$ cat config.mk
export PLATFORM = asap7
export DESIGN_NAME = mem_tx_arbiter
export DESIGN_NICKNAME = d
export VERILOG_FILES = /design/src/rtl/mem_tx_arbiter.sv
export SDC_FILE = /design/constraint.sdc
export NUM_CORES = 1
export LEC_CHECK = 0
export BUFFER_PORTS_ARGS = -buffer_cell BUFx4_ASAP7_75t_R
export CAP_MARGIN = 20
export CORE_MARGIN = 1
export CORE_UTILIZATION = 35
export CORNER = WC
export DETAILED_ROUTE_END_ITERATION = 6
export PLACE_DENSITY_LB_ADDON = 0.1
export SLEW_MARGIN = 20
export SYNTH_ARGS = -nofsm -noshare
export SYNTH_HDL_FRONTEND = slang
export SYNTH_SLANG_ARGS = --single-unit
$ cat constraint.sdc
# times in ps, capacitances in fF
create_clock -name clk -period 440 [get_ports clk]
set_input_delay 88 -clock clk [delete_from_list [all_inputs] [get_ports clk]]
set_output_delay 88 -clock clk [all_outputs]
set_load 2 [all_outputs]
$ cat src/rtl/mem_tx_arbiter.sv
// mem_tx_arbiter
//   Arbitrates NUM_REQ requesters onto the single TX channel of memory_interface,
//   holds the chosen owner for the whole transaction, and tracks the owner of each
//   reply-bearing command in an issue-order FIFO so RX strobes can be steered back.
//
// Parameters
//   NUM_REQ          number of requesters (1..8)
//   IO_BITS          TX/RX data width per cycle
//   CMD_BITS         command header width (defaults to `TX_CMD_BITS)
//   MAX_OUTSTANDING  reply-tracking FIFO depth (>=1)
//   RR_MODE          0 = fixed priority (index 0 highest), 1 = round-robin
//
// Ports
//   clk, reset_n        clock, asynchronous active-low reset
//   req_valid           per-requester command ready
//   req_reserve         per-requester claim of the next TX slot (beats plain requests)
//   req_reply           per-requester: current command expects an RX response
//   req_cmd, req_data   packed per-requester command / payload, slice i = requester i
//   grant               one-hot current TX owner, or 0
//   tx_command_valid,
//   tx_command, tx_data to memory_interface
//   tx_command_started,
//   tx_active, rx_done  from memory_interface
//   rx_sel              one-hot owner of the reply at the FIFO head, or 0
//   outstanding         number of queued replies
//   fifo_full           outstanding == MAX_OUTSTANDING
//   err                 sticky protocol error flag
//
// Build option
//   MEM_ARB_ERR_CHECK_EN  when defined, err latches on rx_done with an empty FIFO or
//                         on tx_command_started without tx_command_valid; otherwise
//                         err is tied low. The offending events are ignored either way.

`ifndef TX_CMD_BITS
`define TX_CMD_BITS 8
`endif

module mem_tx_arbiter #(
  parameter int unsigned NUM_REQ         = 2,
  parameter int unsigned IO_BITS         = 2,
  parameter int unsigned CMD_BITS        = `TX_CMD_BITS,
  parameter int unsigned MAX_OUTSTANDING = 3,
  parameter int unsigned RR_MODE         = 0
) (
  input  logic                                   clk,
  input  logic                                   reset_n,
  input  logic [NUM_REQ-1:0]                     req_valid,
  input  logic [NUM_REQ-1:0]                     req_reserve,
  input  logic [NUM_REQ-1:0]                     req_reply,
  input  logic [NUM_REQ*CMD_BITS-1:0]            req_cmd,
  input  logic [NUM_REQ*IO_BITS-1:0]             req_data,
  output logic [NUM_REQ-1:0]                     grant,
  output logic                                   tx_command_valid,
  output logic [CMD_BITS-1:0]                    tx_command,
  output logic [IO_BITS-1:0]                     tx_data,
  input  logic                                   tx_command_started,
  input  logic                                   tx_active,
  input  logic                                   rx_done,
  output logic [NUM_REQ-1:0]                     rx_sel,
  output logic [$clog2(MAX_OUTSTANDING+1)-1:0]   outstanding,
  output logic                                   fifo_full,
  output logic                                   err
);

  localparam int unsigned IDX_W = (NUM_REQ > 1) ? $clog2(NUM_REQ) : 1;
  localparam int unsigned PTR_W = (MAX_OUTSTANDING > 1) ? $clog2(MAX_OUTSTANDING) : 1;
  localparam int unsigned CNT_W = $clog2(MAX_OUTSTANDING + 1);

  logic [NUM_REQ-1:0] want;
  logic [IDX_W-1:0]   sel_idx;
  logic               sel_found;
  logic [IDX_W-1:0]   owner_idx;
  logic               owner_any;
  logic [IDX_W-1:0]   grant_idx;
  logic               grant_any;
  logic               g_valid;
  logic               g_reply;
  logic [IDX_W-1:0]   rr_ptr;
  logic [IDX_W-1:0]   fifo_mem [MAX_OUTSTANDING];
  logic [PTR_W-1:0]   head;
  logic [PTR_W-1:0]   tail;
  logic [CNT_W-1:0]   count;
  logic               fifo_empty;
  logic               accept;
  logic               push;
  logic               pop;

  assign want = req_valid | req_reserve;

  // Selection: reservations override everything, then fixed priority or round-robin.
  always_comb begin
    sel_found = 1'b0;
    sel_idx   = '0;
    if (|req_reserve) begin
      for (int unsigned i = 0; i < NUM_REQ; i++) begin
        if (!sel_found && req_reserve[i]) begin
          sel_found = 1'b1;
          sel_idx   = IDX_W'(i);
        end
      end
    end else if (RR_MODE == 0) begin
      for (int unsigned i = 0; i < NUM_REQ; i++) begin
        if (!sel_found && want[i]) begin
          sel_found = 1'b1;
          sel_idx   = IDX_W'(i);
        end
      end
    end else begin
      for (int unsigned k = 0; k < NUM_REQ; k++) begin
        for (int unsigned i = 0; i < NUM_REQ; i++) begin
          if (!sel_found && want[i] && (i == (32'(rr_ptr) + k) % NUM_REQ)) begin
            sel_found = 1'b1;
            sel_idx   = IDX_W'(i);
          end
        end
      end
    end
  end

  assign grant_idx = tx_active ? owner_idx : sel_idx;
  assign grant_any = tx_active ? owner_any : sel_found;

  always_comb begin
    grant      = '0;
    tx_command = '0;
    tx_data    = '0;
    g_valid    = 1'b0;
    g_reply    = 1'b0;
    for (int unsigned i = 0; i < NUM_REQ; i++) begin
      if (grant_any && (grant_idx == IDX_W'(i))) begin
        grant[i]   = 1'b1;
        tx_command = req_cmd[i*CMD_BITS +: CMD_BITS];
        tx_data    = req_data[i*IO_BITS +: IO_BITS];
        g_valid    = req_valid[i];
        g_reply    = req_reply[i];
      end
    end
  end

  // fifo_full comes from the registered count, so a pop only unblocks issue a cycle later.
  assign fifo_full        = (count == CNT_W'(MAX_OUTSTANDING));
  assign fifo_empty       = (count == '0);
  assign tx_command_valid = g_valid & ~(fifo_full & g_reply);
  assign outstanding      = count;

  assign accept = tx_command_started & tx_command_valid;
  assign push   = accept & g_reply;
  assign pop    = rx_done & ~fifo_empty;

  always_ff @(posedge clk or negedge reset_n) begin
    if (!reset_n) begin
      owner_idx <= '0;
      owner_any <= 1'b0;
      rr_ptr    <= '0;
      head      <= '0;
      tail      <= '0;
      count     <= '0;
    end else begin
      if (!tx_active) begin
        owner_idx <= sel_idx;
        owner_any <= sel_found;
      end
      if (accept) begin
        rr_ptr <= (grant_idx == IDX_W'(NUM_REQ - 1)) ? '0 : grant_idx + 1'b1;
      end
      if (push) begin
        tail <= (tail == PTR_W'(MAX_OUTSTANDING - 1)) ? '0 : tail + 1'b1;
      end
      if (pop) begin
        head <= (head == PTR_W'(MAX_OUTSTANDING - 1)) ? '0 : head + 1'b1;
      end
      if (push && !pop) begin
        count <= count + 1'b1;
      end else if (pop && !push) begin
        count <= count - 1'b1;
      end
    end
  end

  // Storage needs no reset: entries are only observed through head while count != 0.
  always_ff @(posedge clk) begin
    if (push) begin
      fifo_mem[tail] <= grant_idx;
    end
  end

  always_comb begin
    rx_sel = '0;
    for (int unsigned i = 0; i < NUM_REQ; i++) begin
      rx_sel[i] = ~fifo_empty & (fifo_mem[head] == IDX_W'(i));
    end
  end

`ifdef MEM_ARB_ERR_CHECK_EN
  logic err_q;

  always_ff @(posedge clk or negedge reset_n) begin
    if (!reset_n) begin
      err_q <= 1'b0;
    end else if ((rx_done && fifo_empty) || (tx_command_started && !tx_command_valid)) begin
      err_q <= 1'b1;
    end
  end

  assign err = err_q;
`else
  assign err = 1'b0;
`endif

endmodule

$ cat asap7_excerpts/config.mk
# Some lines of asap7/config.mk
# A value set with ?= is a default, which the design's own settings replace.
export DONT_USE_CELLS          = *x1p*_ASAP7* *xp*_ASAP7*
export DONT_USE_CELLS          += SDF* ICG*
export MIN_ROUTING_LAYER       ?= M2
export MIN_CLK_ROUTING_LAYER   ?= M4
export MAX_ROUTING_LAYER       ?= M7
$ cat asap7_excerpts/tech.lef
# Some lines of asap7/lef/asap7_tech_1x_201209.lef
LAYER M1
  TYPE ROUTING ;
  DIRECTION VERTICAL ;
  PITCH 0.036 ;
  WIDTH 0.018 ;
END M1
LAYER M2
  TYPE ROUTING ;
  DIRECTION HORIZONTAL ;
  WIDTH 0.018 ;
  PITCH 0.045 0.036 ;
END M2
LAYER M3
  TYPE ROUTING ;
  DIRECTION VERTICAL ;
  PITCH 0.036 ;
  WIDTH 0.018 ;
END M3
LAYER M4
  TYPE ROUTING ;
  DIRECTION HORIZONTAL ;
  PITCH 0.048 ;
  WIDTH 0.024 ;
END M4
LAYER M5
  TYPE ROUTING ;
  DIRECTION VERTICAL ;
  PITCH 0.048 ;
  WIDTH 0.024 ;
END M5
LAYER M6
  TYPE ROUTING ;
  DIRECTION HORIZONTAL ;
  PITCH 0.064 ;
  WIDTH 0.032 ;
END M6
LAYER M7
  TYPE ROUTING ;
  DIRECTION VERTICAL ;
  PITCH 0.064 ;
  WIDTH 0.032 ;
  TYPE ROUTING ;
  DIRECTION VERTICAL ;
END M7
# Some lines of asap7/lef/asap7sc7p5t_28_R_1x_220121a.lef
SITE asap7sc7p5t
  CLASS CORE ;
  SIZE 0.054 BY 0.270 ;
END asap7sc7p5t
$ cat asap7_excerpts/setRC.tcl
# Some lines of asap7/setRC.tcl
# Resistance in kohm and capacitance in fF, per um of wire. Final timing uses extracted values instead.
set_layer_rc -layer M2 -resistance 4.62311E-02 -capacitance 1.84542E-01
set_layer_rc -layer M3 -resistance 3.63251E-02 -capacitance 1.53955E-01
set_layer_rc -layer M4 -resistance 2.03083E-02 -capacitance 1.89434E-01
set_layer_rc -layer M5 -resistance 1.93005E-02 -capacitance 1.71593E-01
set_layer_rc -layer M6 -resistance 1.18619E-02 -capacitance 1.76146E-01
set_layer_rc -layer M7 -resistance 1.25311E-02 -capacitance 1.47030E-01
set_wire_rc -signal -resistance 3.23151E-02 -capacitance 1.73323E-01
set_wire_rc -clock -resistance 5.13971E-02 -capacitance 1.44549E-01
$ cat asap7_excerpts/cells.lib
/* An excerpt, not the whole library; the values are those that the flow read. Cells: for some kinds
   of gate, the type with the most instances after synthesis (run 1). It also covers part of the
   worst setup path after layout (run 1). Delay tables are given for some arcs of that path. Units
   and nominal conditions, the same in each file, are given once. Other cells, attributes and tables
   are omitted. */
/* asap7/lib/NLDM/asap7sc7p5t_AO_RVT_SS_nldm_211120.lib.gz */
library (asap7sc7p5t_AO_RVT_SS_nldm_211120) {
  delay_model : table_lookup;
  capacitive_load_unit (1,ff);
  leakage_power_unit : "1pW";
  time_unit : "1ps";
  voltage_unit : "1V";
  nom_temperature : 100;
  nom_voltage : 0.63;
  operating_conditions (PVT_0P63V_100C) {
    process : 1;
    temperature : 100;
    voltage : 0.63;
  }
  cell (AO21x1_ASAP7_75t_R) {
    area : 0.08748;
    leakage_power () {
      value : 1595.57;
    }
    pin (Y) {
      direction : output;
      function : "(A1 * A2) + (B)";
      max_capacitance : 46.08;
    }
    pin (A1) {
      direction : input;
      capacitance : 0.514506;
    }
    pin (A2) {
      direction : input;
      capacitance : 0.528252;
    }
    pin (B) {
      direction : input;
      capacitance : 0.529141;
    }
  }
}
/* asap7/lib/NLDM/asap7sc7p5t_INVBUF_RVT_SS_nldm_220122.lib.gz */
library (asap7sc7p5t_INVBUF_RVT_SS_nldm_211120) {
  cell (INVx1_ASAP7_75t_R) {
    area : 0.04374;
    leakage_power () {
      value : 707.158;
    }
    pin (Y) {
      direction : output;
      function : "!A";
      max_capacitance : 46.08;
    }
    pin (A) {
      direction : input;
      capacitance : 0.578766;
    }
  }
}
/* asap7/lib/NLDM/asap7sc7p5t_SEQ_RVT_SS_nldm_220123.lib */
library (asap7sc7p5t_SEQ_RVT_SS_nldm_220123) {
  lu_table_template (delay_template_7x7) {
    variable_1 : input_net_transition;
    variable_2 : total_output_net_capacitance;
  }
  cell (DFFASRHQNx1_ASAP7_75t_R) {
    area : 0.37908;
    pin (QN) {
      direction : output;
      function : "IQN";
      max_capacitance : 46.08;
      timing () {
        related_pin : "CLK";
        timing_sense : non_unate;
        timing_type : rising_edge;
        cell_fall (delay_template_7x7) {
          index_1 ("5, 10, 20, 40, 80, 160, 320");
          index_2 ("0.72, 1.44, 2.88, 5.76, 11.52, 23.04, 46.08");
          values ( \
            "80.3453, 89.6984, 103.894, 124.444, 157.11, 215.258, 327.35", \
            "82.1774, 91.5516, 105.75, 126.286, 158.988, 217.08, 329.112", \
            "85.879, 95.2297, 109.433, 129.978, 162.66, 220.817, 332.963", \
            "92.7843, 102.134, 116.347, 136.878, 169.595, 227.733, 339.94", \
            "103.8, 113.186, 127.4, 147.952, 180.674, 238.76, 350.848", \
            "119.48, 128.851, 143.06, 163.615, 196.357, 254.443, 366.515", \
            "141.763, 151.05, 165.217, 185.76, 218.484, 276.574, 388.898" \
          );
        }
      }
    }
    pin (CLK) {
      direction : input;
      capacitance : 0.433982;
    }
    pin (D) {
      direction : input;
      capacitance : 0.527811;
    }
    pin (RESETN) {
      direction : input;
      capacitance : 0.704025;
    }
    pin (SETN) {
      direction : input;
      capacitance : 1.02641;
    }
    ff (IQN,IQNN) {
      clear : "!SETN";
      clocked_on : "CLK";
      next_state : "!D";
      preset : "!RESETN";
    }
  }
}
/* asap7/lib/NLDM/asap7sc7p5t_SIMPLE_RVT_SS_nldm_211120.lib.gz */
library (asap7sc7p5t_SIMPLE_RVT_SS_nldm_211120) {
  lu_table_template (delay_template_7x7_x1) {
    variable_1 : input_net_transition;
    variable_2 : total_output_net_capacitance;
  }
  cell (AND3x1_ASAP7_75t_R) {
    area : 0.08748;
    leakage_power () {
      value : 1507.8;
    }
    pin (Y) {
      direction : output;
      function : "(A * B * C)";
      max_capacitance : 46.08;
      timing () {
        related_pin : "C";
        timing_sense : positive_unate;
        timing_type : combinational;
        cell_rise (delay_template_7x7_x1) {
          index_1 ("5, 10, 20, 40, 80, 160, 320");
          index_2 ("0.72, 1.44, 2.88, 5.76, 11.52, 23.04, 46.08");
          values ( \
            "34.1671, 40.0659, 50.325, 69.287, 106.292, 179.949, 327.05", \
            "35.3801, 41.2775, 51.5243, 70.4893, 107.495, 181.143, 328.236", \
            "37.4584, 43.3285, 53.571, 72.5493, 109.565, 183.218, 330.315", \
            "41.2338, 47.1267, 57.3482, 76.3289, 113.352, 187.009, 334.128", \
            "47.3412, 53.3992, 63.8947, 83.0765, 120.132, 193.68, 340.797", \
            "56.6691, 63.0106, 73.7099, 93.0475, 130.483, 204.179, 351.303", \
            "70.0145, 76.8904, 88.2058, 107.824, 145.312, 219.354, 366.719" \
          );
        }
      }
    }
    pin (A) {
      direction : input;
      capacitance : 0.548668;
    }
    pin (B) {
      direction : input;
      capacitance : 0.511133;
    }
    pin (C) {
      direction : input;
      capacitance : 0.510343;
    }
  }
}
* After elaboration in Yosys (flattened, before gate mapping)
Memories as Yosys holds them, arrays and structs flattened.
Cells that the tools add are included.
** Word-level totals
- RAM bits :: 3
- Bits in registers :: 8
- Memories kept :: 1
- Input bits :: 31
- Word-level logic and storage cells :: 66
- Output and inout port bits :: 19
** Memories
- fifo_mem :: depth 3, bits a word 1, read ports 1, clocked after memory_dff 0, wr ports 1, RTL line 79 : logic [IDX_W-1:0] fifo_mem [MAX_OUTSTANDING];
** Operators by class
- Eq/ne operators :: 3
- Reductions and logical operators :: 13
- Add/sub/neg operators :: 4
- Multiplexer cells :: 28
- Bitwise logic cells :: 12
** Operator list (number)
- $mux W1 :: 20
- $mux W8 :: 2
- $mux W2 :: 6
- $and A1 B1 Y1 :: 7
- $add A2 B1 Y2 const B :: 3
- $eq A2 B2 Y1 const B :: 3
- $logic_and A1 B1 Y1 :: 6
- $logic_not A1 Y1 :: 4
- $not A1 Y1 :: 4
- $logic_not A2 Y1 :: 1
- $or A2 B2 Y2 :: 1
- $reduce_bool A2 Y1 :: 1
- $reduce_or A2 Y1 :: 1
- $sub A2 B1 Y2 const B :: 1

* Longest topological paths before layout
Gate-level depths: netlist (run 1).
- Depth after elaboration :: 21
- Depth in mapped cells :: 7
- Depth with buffers taken out :: 6

* Worst setup path before layout (run 1)
Ideal clock, no wire load.
- Kind :: input to output
- From :: input req_reserve[1]
- To :: output tx_command[0]
- Arrival time :: 333.1 ps
- Path buffers :: 1
- Data required time :: 352.0 ps
- Path slack :: 18.9 ps
- Stages :: 6
- Path through :: OR2x2 > AO21x1 > NAND2x1 > BUFx2 > AO21x1 > AND2x2
** On the way
- Word-level cells in the longest chain between the ends :: 9
- Elaborated cells between the ends (all ways) :: 17
- Classes of those cells :: mux (10); bitwise (2); reduce/logical (5)
** RTL lines
- from (decl) :: RTL line 48 : input logic [NUM_REQ-1:0] req_reserve,
- $or A2 B2 Y2 :: RTL line 88 : assign want = req_valid | req_reserve;
- $logic_and A1 B1 Y1 :: RTL line 103 : if (!sel_found && want[i]) begin
- $mux W1 :: RTL line 103
- $mux W1 :: RTL line 94 : if (|req_reserve) begin
- $mux W1
- $not A1 Y1 :: RTL line 130 : if (grant_any && (grant_idx == IDX_W'(i))) begin
- $logic_and A1 B1 Y1 :: RTL line 130
- $mux W8 :: RTL line 130
- $mux W8 (*) :: RTL line 130
- to (decl) :: RTL line 54 : output logic [CMD_BITS-1:0] tx_command,
Every way passes the cells marked *; elsewhere a longest branch is shown, timed or not.

* Final worst setup path (run 1)
- From :: register owner_idx
- To :: output tx_command[3]
** On the way
- Word-level cells in the longest chain between the ends :: 5
- Elaborated cells between the ends (all ways) :: 6
- Classes of those cells :: mux (3); bitwise (1); reduce/logical (2)
** RTL lines
- from (decl) :: RTL line 72 : logic [IDX_W-1:0] owner_idx;
- from (signal assigned) :: RTL line 160 : owner_idx <= sel_idx;
- $mux W1 (*)
- $not A1 Y1 :: RTL line 130
- $logic_and A1 B1 Y1 :: RTL line 130
- $mux W8 :: RTL line 130
- $mux W8 (*) :: RTL line 130
Marks and branches as above.

* Use of the excerpt's cells after synthesis (run 1)
** Cells by type
- AND3x1 :: number 16, area of all instances 1.400 um^2
- AO21x1 :: number 15, area of all instances 1.312 um^2
- INVx1 :: number 14, area of all instances 0.612 um^2
- DFFASRHQNx1 :: number 8, area of all instances 3.033 um^2
- other types (20) :: number 64, area of all instances 7.042 um^2
- total :: number 117, area of all instances 13.399 um^2

* Cell delays on the worst setup path of the routed design (run 1)
Loads are pin plus wire capacitance. Wire resistance can move a delay away from a plain table lookup.
** Launch
- Kind :: register to output
- Launch clock arrival :: 58.5 ps
** Arcs
- DFFASRHQNx1 :: pins CLK -> QN, transitions rise -> fall, input wire delay 0.0 ps, slew at the input 32.4 ps, fanout 2, load 1.17 fF, arc delay 96.0 ps, output arrival 154.4 ps
- AND2x2 :: pins B -> Y, transitions fall -> fall, input wire delay 0.1 ps, slew at the input 40.7 ps, fanout 1, load 1.08 fF, arc delay 39.9 ps, output arrival 194.5 ps
- AOI21x1 :: pins B -> Y, transitions fall -> rise, input wire delay 0.0 ps, slew at the input 13.6 ps, fanout 6, load 4.75 fF, arc delay 43.3 ps, output arrival 237.8 ps
- BUFx6f :: pins A -> Y, transitions rise -> rise, input wire delay 0.6 ps, slew at the input 79.0 ps, fanout 7, load 4.23 fF, arc delay 43.3 ps, output arrival 281.8 ps
- AND3x1 :: pins C -> Y, transitions rise -> rise, input wire delay 0.7 ps, slew at the input 19.3 ps, fanout 1, load 0.78 fF, arc delay 37.8 ps, output arrival 320.3 ps
- AO21x1 :: pins B -> Y, transitions rise -> rise, input wire delay 0.1 ps, slew at the input 20.8 ps, fanout 1, load 0.68 fF, arc delay 25.0 ps, output arrival 345.3 ps
- AND2x2 :: pins B -> Y, transitions rise -> rise, input wire delay 0.1 ps, slew at the input 16.8 ps, fanout 1, load 1.18 fF, arc delay 30.8 ps, output arrival 376.2 ps
- BUFx6f :: pins A -> Y, transitions rise -> rise, input wire delay 0.1 ps, slew at the input 16.5 ps, fanout 1, load 2.29 fF, arc delay 24.0 ps, output arrival 400.2 ps
** At the end point
- Arrival time :: 400.5 ps
- Data required time :: 352.0 ps
- Path slack :: -48.5 ps

==> results of run 1 <==
==> repair_timing <==
action	CTS	global route
hold buffers	0	0
setup endpoints to repair	15	18
resized for setup	22	2
gates cloned	0	0
pin swaps	13	12
setup buffers	3	3
==> state kept, by name (all words and copies together) (netlist names) <==
name	cells
tail	2
head	2
fifo_mem	3
owner_any	1
owner_idx	1
outstanding	2
==> cells in the mapped netlist <==
library cell / n / area share [%]
AND3x1_ASAP7_75t_R: 16 / 10
AO21x1_ASAP7_75t_R: 15 / 9.8
AND2x2_ASAP7_75t_R: 14 / 9.1
INVx1_ASAP7_75t_R: 14 / 4.6
BUFx2_ASAP7_75t_R: 8 / 4.4
DFFASRHQNx1_ASAP7_75t_R: 8 / 23
AOI21x1_ASAP7_75t_R: 6 / 5.2
NAND2x1_ASAP7_75t_R: 4 / 2.6
OR2x2_ASAP7_75t_R: 4 / 2.6
AND4x1_ASAP7_75t_R: 3 / 2.3
DFFHQNx1_ASAP7_75t_R: 3 / 6.5
NAND3x1_ASAP7_75t_R: 3 / 3.6
OA211x2_ASAP7_75t_R: 3 / 2.6
OAI21x1_ASAP7_75t_R: 3 / 2.6
NOR2x1_ASAP7_75t_R: 2 / 1.3
OA21x2_ASAP7_75t_R: 2 / 1.5
XNOR2x2_ASAP7_75t_R: 2 / 2.4
AO21x2_ASAP7_75t_R: 1 / 0.76
AOI211x1_ASAP7_75t_R: 1 / 1.3
AOI22x1_ASAP7_75t_R: 1 / 1.1
BUFx6f_ASAP7_75t_R: 1 / 1.1
OR5x1_ASAP7_75t_R: 1 / 0.87
TIEHIx1_ASAP7_75t_R: 1 / 0.33
TIELOx1_ASAP7_75t_R: 1 / 0.33
==> layout make-up <==
type	count	area, um^2	share of cell area (%)
multi-input cells	81	8.06	36.7
repair buffers	71	7.44	33.8
flip-flops and latches	11	3.91	17.8
well taps	44	1.28	5.84
inverters	14	0.612	2.79
tie cells	9	0.394	1.79
clock buffers	4	0.292	1.33
==> through the flow <==
step	power [mW]	TNS [ps]	util, %	hold WS (ps)	instance area (um^2)
6_report	0.156	-534	60.1	25.4	22.0
5_1_grt	0.162	-768	60.1	23.1	22.0
4_1_cts	0.155	-591	59.2	26.5	21.6
3_5_place_dp	0.137	-607	56.5	77.5	20.6
3_3_place_gp	0.136	-563	56.5	77.5	20.6
2_1_floorplan	0.108	0	-	59.8	13.7
==> routing by layer <==
metal / track usage (%) / share of wire [%]
M2: 10.9 / 33
M3: 11.0 / 43
M4: 3.69 / 14
M5: 3.41 / 9.3
M6: 0 / 0
M7: 0 / 0
==> logic make-up after synthesis <==
family | count (synthesis) | share of synthesized area [%]
DFF | 11 | 29.2
other | 2 | 0.653
AOI/OAI and AO/OA | 32 | 24.9
buffers and inverters | 23 | 10.0
xor gates and xnor gates | 2 | 2.39
and+or+nand+nor | 47 | 32.9
==> where the power goes <==
part / internal (mW) / switching, mW / leakage [nW]
combinational: 0.0545 / 0.0363 / 234
sequential: 0.0380 / 0.0120 / 29.2
clock: 0.00716 / 0.00771 / 3.77
==> worst min path at each step <==
| stage | from | end | slack, ps | cells past startpoint |
|---|---|---|---|---|
| floorplan | reset_n | head[0]$_DFFE_PN0P_ | 60 | 0 |
| finish | reset_n | tail[1]$_DFFE_PN0P_ | 25 | 1 |
| global route | reset_n | tail[1]$_DFFE_PN0P_ | 23 | 1 |
| detailed placement | fifo_mem[0]$_DFFE_PP_ | fifo_mem[0]$_DFFE_PP_ | 77 | 1 |
| CTS | reset_n | tail[1]$_DFFE_PN0P_ | 26 | 1 |
| global placement | fifo_mem[0]$_DFFE_PP_ | fifo_mem[0]$_DFFE_PP_ | 77 | 1 |
==> impl_results.html, run 1 <==
<table>
<tr><th>Metric</th><th>Value</th></tr>
<tr><th colspan="2">Run status</th></tr>
<tr><td>Status</td><td>complete, but fails checks</td></tr>
<tr><td>Failing checks</td><td>setup timing</td></tr>
<tr><th colspan="2">STA</th></tr>
<tr><td>Hold Fails Final Rpt</td><td>0</td></tr>
<tr><td>Worst setup slack after layout</td><td>-48.5 ps</td></tr>
<tr><td>Achievable clock frequency</td><td>2050 MHz</td></tr>
<tr><td>RSZ-0062 raised after global routing</td><td>true</td></tr>
<tr><td>Worst slew margin relative to its limit</td><td>about two thirds</td></tr>
<tr><td>Final Slew Violations</td><td>0</td></tr>
<tr><td>Clock tree skew after final layout</td><td>~3.5 ps</td></tr>
<tr><td>Part of the cycle the worst path needs</td><td>111%</td></tr>
<tr><td>Actual transition at the worst max-transition pin</td><td>103 ps</td></tr>
<tr><td>Final setup viols</td><td>13</td></tr>
<tr><td>Time the final worst path needs with I/O delays and setup</td><td>488 ps</td></tr>
<tr><th colspan="2">Min path</th></tr>
<tr><td>Hold Crit Class</td><td>in2async</td></tr>
<tr><th colspan="2">Placed design</th></tr>
<tr><td>Port bufs</td><td>48</td></tr>
<tr><td>Setup Slack @ Placement</td><td>-41.4 ps</td></tr>
<tr><td>Placed cell count</td><td>224</td></tr>
<tr><td>Last weighted congestion value of the routability-driven placer</td><td>0.521</td></tr>
<tr><td>Placed wire-length estimate after detailed placement</td><td>260 um</td></tr>
<tr><th colspan="2">Yosys</th></tr>
<tr><td>Number of distinct library cells after synthesis</td><td>24</td></tr>
<tr><td>Avg Synthesized Cell Area</td><td>0.115 um^2</td></tr>
<tr><td>Mapped Area</td><td>13.4 um^2</td></tr>
<tr><td>Synth Register Bits</td><td>11</td></tr>
<tr><td>Sequential fraction of the synthesis area</td><td>29.2%</td></tr>
<tr><td>Syn Inst Count</td><td>about 120</td></tr>
<tr><td>Total of warnings raised by yosys</td><td>1</td></tr>
<tr><th colspan="2">Pwr</th></tr>
<tr><td>Worst vdd rail ir drop</td><td>0.00193 V</td></tr>
<tr><td>Cell area power density</td><td>about 7000 nW/um^2</td></tr>
<tr><td>Lkg Pwr</td><td>267 nW</td></tr>
<tr><th colspan="2">Critical path</th></tr>
<tr><td>Critical-path cell with the highest stage delay</td><td>DFFASRHQNx1_ASAP7_75t_R</td></tr>
<tr><td>CP Capture Point</td><td>tx_command[3]</td></tr>
<tr><td>Crit-path max FO</td><td>7</td></tr>
<tr><td>Arrival time worst endpoint</td><td>400 ps</td></tr>
<tr><td>Critical path depth in cells</td><td>7</td></tr>
<tr><td>Count of buffer and inverter cells on the critical path</td><td>2</td></tr>
<tr><td>Cell family with most CP delay</td><td>simple AND/OR/NAND/NOR gates</td></tr>
<tr><td>Start-to-end type of the worst setup path</td><td>reg2out</td></tr>
<tr><td>Critical Path End Type</td><td>output pin</td></tr>
<tr><td>Startpoint of the most critical setup path</td><td>owner_idx$_DFF_PN0_</td></tr>
<tr><td>Type of element launching the critical path</td><td>register</td></tr>
<tr><td>Worst r2r src</td><td>owner_idx$_DFF_PN0_</td></tr>
<tr><td>R2r endpoint</td><td>tail[1]$_DFFE_PN0P_</td></tr>
<tr><td>Reg2reg path depth</td><td>9</td></tr>
<tr><td>Ordered list of cells on the worst path</td><td>AND2x2, AOI21x1, BUFx6f, AND3x1, AO21x1, AND2x2, BUFx6f</td></tr>
<tr><td>Biggest cell delay along the critical path</td><td>96 ps</td></tr>
<tr><td>WP data required</td><td>between 300 and 400 ps</td></tr>
<tr><td>Reg2reg setup slack</td><td>20 ps</td></tr>
<tr><th colspan="2">Final layout</th></tr>
<tr><td>Final instance count without filler cells</td><td>between 200 and 250</td></tr>
<tr><td>Post-layout net count</td><td>~220</td></tr>
<tr><td>Synthesis-to-finish area growth</td><td>64.1%</td></tr>
<tr><td>Fill cell count</td><td>213</td></tr>
<tr><td>Commonest cells after routing, fill and taps aside</td><td>36 x BUFx4_ASAP7_75t_R, 20 x BUFx2_ASAP7_75t_R, 16 x AND3x1_ASAP7_75t_R</td></tr>
<tr><td>Share of cells above drive strength 1</td><td>between 50% and 60%</td></tr>
<tr><td>Antenna cell count</td><td>0</td></tr>
<tr><td>Commonest non-fill, non-tap cell in the layout</td><td>BUFx4_ASAP7_75t_R</td></tr>
<tr><th colspan="2">Clocking</th></tr>
<tr><td>Clock buffer count from CTS</td><td>3</td></tr>
<tr><td>Number of buffers on the longest clock path</td><td>2</td></tr>
<tr><td>Clk pin slew, worst setup/hold paths</td><td>32 ps</td></tr>
<tr><td>H-tree depth reported by CTS</td><td>1</td></tr>
<tr><td>TritonCTS clock tree</td><td>built</td></tr>
<tr><td>Clock insertion delay at the later pin of the skew report</td><td>58 ps</td></tr>
<tr><td>TritonCTS Sinks</td><td>11</td></tr>
<tr><td>Clock Tree Root</td><td>BUFx2_ASAP7_75t_R</td></tr>
<tr><th colspan="2">Die</th></tr>
<tr><td>Horizontal die dimension</td><td>8.19 um</td></tr>
<tr><td>Vertical extent of the die</td><td>8.19 um</td></tr>
<tr><td>Starting utilization of the core area</td><td>between 30 and 40%</td></tr>
<tr><td>Die Outline Area</td><td>roughly 67 um^2</td></tr>
<tr><td>CORE AREA</td><td>36.6 um^2</td></tr>
<tr><td>Row count</td><td>22</td></tr>
<tr><td>Top-level port count</td><td>50</td></tr>
<tr><th colspan="2">Drt</th></tr>
<tr><td>Detailed-route wire length per cell</td><td>1.28 um</td></tr>
<tr><td>Length of the first detailed-routing pass in iterations</td><td>2</td></tr>
<tr><td>Count of unresolved DRC violations after routing</td><td>0</td></tr>
<tr><td>Aggregate routed wire length</td><td>300 um</td></tr>
<tr><td>Routed wire length on M4</td><td>approximately 41 um</td></tr>
<tr><td>DR WL M3</td><td>around 130 um</td></tr>
<tr><td>WL M2</td><td>~100 um</td></tr>
<tr><td>Remaining antenna violation count</td><td>0</td></tr>
<tr><td>1st-iter DRT viols</td><td>14</td></tr>
<tr><td>Per-cell via count in the routed design</td><td>between 5 and 6</td></tr>
<tr><td>Detailed-route via count</td><td>around 1,200</td></tr>
<tr><th colspan="2">Job</th></tr>
<tr><td>Max cap viols</td><td>0</td></tr>
<tr><th colspan="2">Global routing</th></tr>
<tr><td>Total congestion overflow</td><td>0</td></tr>
<tr><td>Maximum number of pins on one net before global-route repair</td><td>14</td></tr>
<tr><td>Total track usage</td><td>5.84%</td></tr>
<tr><td>Vias in the first global route</td><td>around 1,300</td></tr>
<tr><td>Global-route wire length before repair</td><td>510 um</td></tr>
</table>
Power figures use the tool's default switching activity.
==> run 2: changes to the inputs <==
--- a/config.mk
+++ b/config.mk
@@ -7,6 +7,7 @@
 export LEC_CHECK = 0
 export BUFFER_PORTS_ARGS = -buffer_cell BUFx4_ASAP7_75t_R
 export CAP_MARGIN = 20
+export CORE_ASPECT_RATIO = 2
 export CORE_MARGIN = 1
 export CORE_UTILIZATION = 35
 export CORNER = WC
==> run 2 against run 1 <==
- the flow still finishes with violations (setup timing)
- register-to-register slack lost 6 ps
- die area grew 2.2%
- routed wire length fell by 0.67%
- hold slack better by 1.5 ps
- final cell count grew 7.3%
- power is 0.45% higher
- worst setup slack gained 0.32 ps
- clock power shrank 3%
- core utilization down 0.36 points
==> impl_results.html, run 2 (synthesis gave the netlist of run 1 again) <==
<table>
<tr><th>Metric</th><th>Value</th></tr>
<tr><th colspan="2">Global routing</th></tr>
<tr><td>Vias in the first global route</td><td>1,238 (-1.9%)</td></tr>
<tr><td>Total congestion overflow</td><td>0 (unchanged)</td></tr>
<tr><td>Maximum number of pins on one net before global-route repair</td><td>14 (unchanged)</td></tr>
<tr><td>Total track usage</td><td>5.52% (-0.32 points)</td></tr>
<tr><td>Global-route wire length before repair</td><td>495 um (-2.9%)</td></tr>
<tr><th colspan="2">Die</th></tr>
<tr><td>Starting utilization of the core area</td><td>35.9% (-0.74 points)</td></tr>
<tr><td>Row count</td><td>32 (+45%)</td></tr>
<tr><td>Horizontal die dimension</td><td>6.38 um (-22%)</td></tr>
<tr><td>Die Outline Area</td><td>68.5 um^2 (+2.2%)</td></tr>
<tr><td>CORE AREA</td><td>37.3 um^2 (+2.1%)</td></tr>
<tr><td>Top-level port count</td><td>50 (unchanged)</td></tr>
<tr><td>Vertical extent of the die</td><td>10.8 um (+31%)</td></tr>
<tr><th colspan="2">Final layout</th></tr>
<tr><td>Antenna cell count</td><td>0 (unchanged)</td></tr>
<tr><td>Max FFs per register</td><td>3 (unchanged)</td></tr>
<tr><td>Commonest non-fill, non-tap cell in the layout</td><td>BUFx4_ASAP7_75t_R</td></tr>
<tr><td>Share of cells above drive strength 1</td><td>52.4% (-0.75 points)</td></tr>
<tr><td>Commonest cells after routing, fill and taps aside</td><td>35 x BUFx4_ASAP7_75t_R, 17 x BUFx2_ASAP7_75t_R, 16 x AND3x1_ASAP7_75t_R</td></tr>
<tr><td>Synthesis-to-finish area growth</td><td>66.5%</td></tr>
<tr><td>Register ranked first by flip-flop count</td><td>fifo_mem</td></tr>
<tr><td>Post-layout net count</td><td>219 (-1.4%)</td></tr>
<tr><td>Final design utilization</td><td>59.8% (-0.36 points)</td></tr>
<tr><th colspan="2">STA</th></tr>
<tr><td>Final setup viols</td><td>13 (unchanged)</td></tr>
<tr><td>Actual transition at the worst max-transition pin</td><td>101 ps (-1.19 ps)</td></tr>
<tr><td>RSZ-0062 raised after global routing</td><td>true</td></tr>
<tr><td>Worst setup slack after layout</td><td>-48.2 ps (+0.319 ps)</td></tr>
<tr><td>Part of the cycle the worst path needs</td><td>111% (about the same)</td></tr>
<tr><td>Achievable clock frequency</td><td>2050 MHz (about the same)</td></tr>
<tr><td>Time the final worst path needs with I/O delays and setup</td><td>488 ps (-0.319 ps)</td></tr>
<tr><td>Final Slew Violations</td><td>0 (unchanged)</td></tr>
<tr><td>Setup tns final</td><td>-516 ps (+18.6 ps)</td></tr>
<tr><td>Hold Fails Final Rpt</td><td>0 (unchanged)</td></tr>
<tr><td>Clock tree skew after final layout</td><td>3.71 ps (+0.231 ps)</td></tr>
<tr><td>Worst slew margin relative to its limit</td><td>68.3% (+0.37 points)</td></tr>
<tr><th colspan="2">Drt</th></tr>
<tr><td>Detailed-route via count</td><td>1,236 (+0.32%)</td></tr>
<tr><td>Aggregate routed wire length</td><td>298 um (-0.67%)</td></tr>
<tr><td>Length of the first detailed-routing pass in iterations</td><td>2 (unchanged)</td></tr>
<tr><td>Detailed-route wire length per cell</td><td>1.19 um (-7.4%)</td></tr>
<tr><td>1st-iter DRT viols</td><td>27 (+13)</td></tr>
<tr><td>Per-cell via count in the routed design</td><td>4.92 (-6.5%)</td></tr>
<tr><td>Remaining antenna violation count</td><td>0 (unchanged)</td></tr>
<tr><td>Count of unresolved DRC violations after routing</td><td>0 (unchanged)</td></tr>
<tr><th colspan="2">Run status</th></tr>
<tr><td>Status</td><td>complete, but fails checks</td></tr>
<tr><td>Failing checks</td><td>setup timing</td></tr>
<tr><th colspan="2">Pwr</th></tr>
<tr><td>Cell area power density</td><td>7020 nW/um^2 (-1.0%)</td></tr>
<tr><td>Lkg Pwr</td><td>258 nW (-3.4%)</td></tr>
<tr><td>Worst vdd rail ir drop</td><td>0.00285 V (+48%)</td></tr>
<tr><th colspan="2">Clocking</th></tr>
<tr><td>Number of hold-repair buffers added at the cts stage</td><td>0 (unchanged)</td></tr>
<tr><td>Number of buffers on the longest clock path</td><td>2 (unchanged)</td></tr>
<tr><td>Clock Tree Root</td><td>BUFx2_ASAP7_75t_R</td></tr>
<tr><td>Clock insertion delay at the later pin of the skew report</td><td>58 ps (about the same)</td></tr>
<tr><td>Clk pin slew, worst setup/hold paths</td><td>31 ps (about the same)</td></tr>
<tr><td>TritonCTS clock tree</td><td>built</td></tr>
<tr><td>H-tree depth reported by CTS</td><td>1 (unchanged)</td></tr>
<tr><td>TritonCTS Sinks</td><td>11 (unchanged)</td></tr>
<tr><td>Clock buffer count from CTS</td><td>3 (unchanged)</td></tr>
<tr><th colspan="2">Critical path</th></tr>
<tr><td>Start-to-end type of the worst setup path</td><td>reg2out</td></tr>
<tr><td>Arrival time worst endpoint</td><td>400 ps (about the same)</td></tr>
<tr><td>Critical Path End Type</td><td>output pin</td></tr>
<tr><td>WP data required</td><td>352 ps (about the same)</td></tr>
<tr><td>Crit-path max FO</td><td>5 (-2)</td></tr>
<tr><td>Type of element launching the critical path</td><td>register</td></tr>
<tr><th colspan="2">Placed design</th></tr>
<tr><td>Placed wire-length estimate after detailed placement</td><td>252 um (-2.8%)</td></tr>
<tr><td>Port bufs</td><td>48 (unchanged)</td></tr>
<tr><td>Last weighted congestion value of the routability-driven placer</td><td>0.533 (+2.4%)</td></tr>
<tr><th colspan="2">Min path</th></tr>
<tr><td>Hold Crit Class</td><td>in2async</td></tr>
<tr><th colspan="2">Job</th></tr>
<tr><td>Max cap viols</td><td>0 (unchanged)</td></tr>
</table>
[run 2: area by class of cell]
type	instances	area (um^2)
Clock buffer	4	0.292
Fill cell	259	15.0
Inverter	14	0.612
Multi-Input combinational cell	81	8.06
Sequential cell	11	3.91
Tap cell	64	1.87
Tie cell	9	0.394
Timing Repair Buffer	68	7.17
[run 2: critical path, stage by stage (launching register included)]
cell and delay, ps:
DFFASRHQNx1_ASAP7_75t_R 99, AND2x2_ASAP7_75t_R 41, AOI21x1_ASAP7_75t_R 40, BUFx3_ASAP7_75t_R 46
AND3x1_ASAP7_75t_R 37, AO21x1_ASAP7_75t_R 23, AND2x2_ASAP7_75t_R 30, BUFx6f_ASAP7_75t_R 24
[run 2: path summary, 6_finish.rpt]
check | from | to | slack (ps) | cells past startpoint
max | owner_idx$_DFF_PN0_ | tx_command[5] | -48 | 7
min reg2reg | fifo_mem[0]$_DFFE_PP_ | fifo_mem[0]$_DFFE_PP_ | 76 | 1
min | reset_n | head[0]$_DFFE_PN0P_ | 27 | 1
max in group asynchronous | reset_n | owner_any$_DFF_PN0_ | 396 | 1
min in group clk | rx_done | head[1]$_DFFE_PN0P_ | 75 | 3
max reg2reg | owner_idx$_DFF_PN0_ | tail[1]$_DFFE_PN0P_ | 14 | 8
[run 2: stage by stage]
stage          area, um^2  setup WS, ps  hold slack, ps  power (mW)  cells
4_1_cts              22.2         -51.1            26.0       0.158    250
2_1_floorplan        13.7          18.9            59.8       0.108    124
5_1_grt              22.3         -64.5            24.2       0.163    251
3_5_place_dp         21.1         -31.2            77.5       0.138    242
6_report             22.3         -48.2            27.0       0.157    251
3_3_place_gp         21.1         -29.5            77.6       0.137    242
[run 2: routing by layer]
metal / vias up / wire (um) / global-route usage, %
M2: 606 / 98 / 10.5
M1: 521 / - / -
M3: 77 / 140 / 10.9
M7: - / 0 / 0
M5: 0 / 28 / 2.96
M6: 0 / 0 / 0
M4: 32 / 30 / 2.79
[run 2: power by group]
group / internal [mW] / switching, mW
Combinational: 0.0555 / 0.0381
Clock: 0.00715 / 0.00739
Sequential: 0.0381 / 0.0102
Total: 0.101 / 0.0557
[run 2: timing repair]
action | CTS | global route
setup buffers | 2 | 1
pin swaps | 13 | 4
endpoints found under the setup margin | 15 | 13
cloned | 2 | 0
resized for setup | 27 | 0
==> run 3: changes to the inputs <==
--- a/config.mk
+++ b/config.mk
@@ -13,6 +13,7 @@
 export CORNER = WC
 export DETAILED_ROUTE_END_ITERATION = 6
 export PLACE_DENSITY_LB_ADDON = 0.1
+export SKIP_LAST_GASP = 1
 export SLEW_MARGIN = 20
 export SYNTH_ARGS = -nofsm -noshare
 export SYNTH_HDL_FRONTEND = slang
==> run 3 against run 2 <==
- the flow still finishes with violations (setup timing)
- register-to-register slack got worse by 3 ps
- count of clock-buffer cells in the layout did not move
- die area did not move
==> impl_results.html, run 3 (synthesis gave the netlist of run 1 again) <==
<table>
<tr><th>Metric</th><th>Value</th></tr>
<tr><th colspan="2">Run status</th></tr>
<tr><td>Status</td><td>complete, but fails checks</td></tr>
<tr><td>Failing checks</td><td>setup timing</td></tr>
<tr><th colspan="2">Final layout</th></tr>
<tr><td>Synthesis-to-finish area growth</td><td>66.3%</td></tr>
<tr><td>Post-layout net count</td><td>219 (unchanged)</td></tr>
<tr><td>Share of cells above drive strength 1</td><td>52.4% (unchanged)</td></tr>
<tr><td>Fill cell count</td><td>258 (-0.39%)</td></tr>
<tr><td>Fin area</td><td>22.3 um^2 (-0.13%)</td></tr>
<tr><td>Final design utilization</td><td>59.7% (-0.078 points)</td></tr>
<tr><td>Register ranked first by flip-flop count</td><td>fifo_mem</td></tr>
<tr><td>Antenna cell count</td><td>0 (unchanged)</td></tr>
<tr><td>Area of the multi-input gates</td><td>8.06 um^2 (unchanged)</td></tr>
<tr><td>Commonest non-fill, non-tap cell in the layout</td><td>BUFx4_ASAP7_75t_R</td></tr>
<tr><td>Max FFs per register</td><td>3 (unchanged)</td></tr>
<tr><td>Register area</td><td>3.91 um^2 (unchanged)</td></tr>
<tr><td>Final instance count without filler cells</td><td>251 (unchanged)</td></tr>
<tr><td>Commonest cells after routing, fill and taps aside</td><td>35 x BUFx4_ASAP7_75t_R, 17 x BUFx2_ASAP7_75t_R, 16 x AND3x1_ASAP7_75t_R</td></tr>
<tr><th colspan="2">Drt</th></tr>
<tr><td>Length of the first detailed-routing pass in iterations</td><td>2 (unchanged)</td></tr>
<tr><td>Detailed-route via count</td><td>1,246 (+0.81%)</td></tr>
<tr><td>Count of unresolved DRC violations after routing</td><td>0 (unchanged)</td></tr>
<tr><td>DR WL M3</td><td>140 um (unchanged)</td></tr>
<tr><td>Highest routed metal layer</td><td>M5</td></tr>
<tr><td>1st-iter DRT viols</td><td>28 (+3.7%)</td></tr>
<tr><td>Detailed-route wire length per cell</td><td>1.19 um (+0.34%)</td></tr>
<tr><td>WL M2</td><td>99 um (+1.0%)</td></tr>
<tr><td>Per-cell via count in the routed design</td><td>4.96 (+0.81%)</td></tr>
<tr><td>Routed wire length on M4</td><td>31 um (+3.3%)</td></tr>
<tr><td>Aggregate routed wire length</td><td>299 um (+0.34%)</td></tr>
<tr><td>Remaining antenna violation count</td><td>0 (unchanged)</td></tr>
<tr><th colspan="2">STA</th></tr>
<tr><td>Hold Fails Final Rpt</td><td>0 (unchanged)</td></tr>
<tr><td>Achievable clock frequency</td><td>2050 MHz (about the same)</td></tr>
<tr><td>Part of the cycle the worst path needs</td><td>111% (about the same)</td></tr>
<tr><td>Worst slew margin relative to its limit</td><td>68.3% (unchanged)</td></tr>
<tr><td>Time the final worst path needs with I/O delays and setup</td><td>488 ps (+0.292 ps)</td></tr>
<tr><td>Worst setup slack after layout</td><td>-48.5 ps (-0.292 ps)</td></tr>
<tr><td>RSZ-0062 raised after global routing</td><td>true</td></tr>
<tr><td>Final Slew Violations</td><td>0 (unchanged)</td></tr>
<tr><td>Clock tree skew after final layout</td><td>3.71 ps (unchanged)</td></tr>
<tr><td>Final setup viols</td><td>13 (unchanged)</td></tr>
<tr><td>Setup tns final</td><td>-522 ps (-6.24 ps)</td></tr>
<tr><td>Final hold slack</td><td>27.0 ps (unchanged)</td></tr>
<tr><td>Actual transition at the worst max-transition pin</td><td>101 ps (unchanged)</td></tr>
<tr><th colspan="2">Clocking</th></tr>
<tr><td>TritonCTS clock tree</td><td>built</td></tr>
<tr><td>Clock insertion delay at the later pin of the skew report</td><td>58 ps (about the same)</td></tr>
<tr><td>Number of hold-repair buffers added at the cts stage</td><td>0 (unchanged)</td></tr>
<tr><td>TritonCTS Sinks</td><td>11 (unchanged)</td></tr>
<tr><td>Clock Tree Root</td><td>BUFx2_ASAP7_75t_R</td></tr>
<tr><td>Clock buffer count from CTS</td><td>3 (unchanged)</td></tr>
<tr><td>Number of buffers on the longest clock path</td><td>2 (unchanged)</td></tr>
<tr><td>Clk pin slew, worst setup/hold paths</td><td>31 ps (about the same)</td></tr>
<tr><td>H-tree depth reported by CTS</td><td>1 (unchanged)</td></tr>
<tr><th colspan="2">Global routing</th></tr>
<tr><td>Vias in the first global route</td><td>1,238 (unchanged)</td></tr>
<tr><td>Global-route wire length before repair</td><td>494 um (-0.20%)</td></tr>
<tr><td>Total track usage</td><td>5.50% (-0.011 points)</td></tr>
<tr><td>Maximum number of pins on one net before global-route repair</td><td>14 (unchanged)</td></tr>
<tr><td>Total congestion overflow</td><td>0 (unchanged)</td></tr>
<tr><th colspan="2">Pwr</th></tr>
<tr><td>Worst vdd rail ir drop</td><td>0.00285 V (about the same)</td></tr>
<tr><td>Lkg Pwr</td><td>257 nW (-0.40%)</td></tr>
<tr><td>Cell area power density</td><td>7030 nW/um^2 (about the same)</td></tr>
<tr><th colspan="2">Critical path</th></tr>
<tr><td>Cell family with most CP delay</td><td>simple AND/OR/NAND/NOR gates</td></tr>
<tr><td>Biggest cell delay along the critical path</td><td>99 ps (about the same)</td></tr>
<tr><td>Critical-path cell with the highest stage delay</td><td>DFFASRHQNx1_ASAP7_75t_R</td></tr>
<tr><td>Count of buffer and inverter cells on the critical path</td><td>2 (unchanged)</td></tr>
<tr><td>Type of element launching the critical path</td><td>register</td></tr>
<tr><td>Ordered list of cells on the worst path</td><td>AND2x2, AOI21x1, BUFx3, AND3x1, AO21x1, AND2x2, BUFx6f</td></tr>
<tr><td>Reg2reg path depth</td><td>8 (unchanged)</td></tr>
<tr><td>CP most frequent cell</td><td>AND2x2_ASAP7_75t_R</td></tr>
<tr><td>Critical path depth in cells</td><td>7 (unchanged)</td></tr>
<tr><td>Arrival time worst endpoint</td><td>400 ps (about the same)</td></tr>
<tr><td>Crit-path max FO</td><td>5 (unchanged)</td></tr>
<tr><td>WP data required</td><td>352 ps (about the same)</td></tr>
<tr><td>Critical Path End Type</td><td>output pin</td></tr>
<tr><td>Start-to-end type of the worst setup path</td><td>reg2out</td></tr>
<tr><th colspan="2">Min path</th></tr>
<tr><td>Hold Crit Class</td><td>in2async</td></tr>
<tr><th colspan="2">Placed design</th></tr>
<tr><td>Total placed instance area</td><td>21.1 um^2 (unchanged)</td></tr>
<tr><td>Placed cell count</td><td>242 (unchanged)</td></tr>
<tr><td>Placed wire-length estimate after detailed placement</td><td>252 um (unchanged)</td></tr>
<tr><td>Port bufs</td><td>48 (unchanged)</td></tr>
<tr><td>Last weighted congestion value of the routability-driven placer</td><td>0.533 (unchanged)</td></tr>
<tr><th colspan="2">Die</th></tr>
<tr><td>Row count</td><td>32 (unchanged)</td></tr>
<tr><td>CORE AREA</td><td>37.3 um^2 (unchanged)</td></tr>
<tr><td>Horizontal die dimension</td><td>6.38 um (unchanged)</td></tr>
<tr><td>Vertical extent of the die</td><td>10.8 um (unchanged)</td></tr>
<tr><td>Top-level port count</td><td>50 (unchanged)</td></tr>
<tr><td>Starting utilization of the core area</td><td>35.9% (unchanged)</td></tr>
<tr><td>Die Outline Area</td><td>68.5 um^2 (unchanged)</td></tr>
<tr><th colspan="2">Job</th></tr>
<tr><td>Max cap viols</td><td>0 (unchanged)</td></tr>
</table>
[run 3: cell count changes in the layout (fill, tap and decap cells not counted)]
cell / before / now
BUFx6f_ASAP7_75t_R: 15 / 14
BUFx4f_ASAP7_75t_R: 1 / 2
[run 3: worst paths after layout]
path                                  startpoint                    end  slack [ps]
hold reg to reg            fifo_mem[0]$_DFFE_PP_  fifo_mem[0]$_DFFE_PP_          76
setup / recovery             owner_idx$_DFF_PN0_          tx_command[3]         -48
hold / removal                           reset_n    head[0]$_DFFE_PN0P_          27
max in group asynchronous                reset_n    owner_any$_DFF_PN0_         396
setup reg to reg             owner_idx$_DFF_PN0_    tail[1]$_DFFE_PN0P_          11
min in group clk                         rx_done    head[1]$_DFFE_PN0P_          75
[run 3: final cells by class]
cell class / instances / area share (%)
Timing Repair Buffer: 68 / 32.1
Sequential cell: 11 / 17.5
Clock buffer: 4 / 1.31
Multi-Input combinational cell: 81 / 36.2
Inverter: 14 / 2.75
Tie cell: 9 / 1.77
Tap cell: 64 / 8.38
[run 3: layer usage]
layer	vias up	track usage (%)
M1	521	-
M4	32	2.79
M5	0	2.96
M3	77	10.9
M2	616	10.4
M6	0	0
M7	-	0
[run 3: repair_timing]
| action | 4_1_cts | 5_1_grt |
|---|---|---|
| cloned | 2 | 0 |
| gates resized for setup | 25 | 1 |
| setup endpoints to repair | 15 | 13 |
| setup buffers | 2 | 1 |
| pin swaps | 13 | 4 |
| hold endpoints to repair | 0 | 0 |
[run 3: report_power, final]
| group | switching (mW) | internal, mW | leakage [nW] |
|---|---|---|---|
| combinational | 0.0381 | 0.0554 | 224 |
| clock | 0.00739 | 0.00715 | 3.77 |
| sequential | 0.0102 | 0.0381 | 29.2 |
| total | 0.0557 | 0.101 | 257 |
[run 3: through the flow]
step	setup WS (ps)	total power [mW]
after floorplan	18.9	0.108
after global placement	-29.5	0.137
after detailed placement	-31.2	0.138
after CTS	-51.1	0.157
after global routing	-64.5	0.163
final	-48.5	0.157
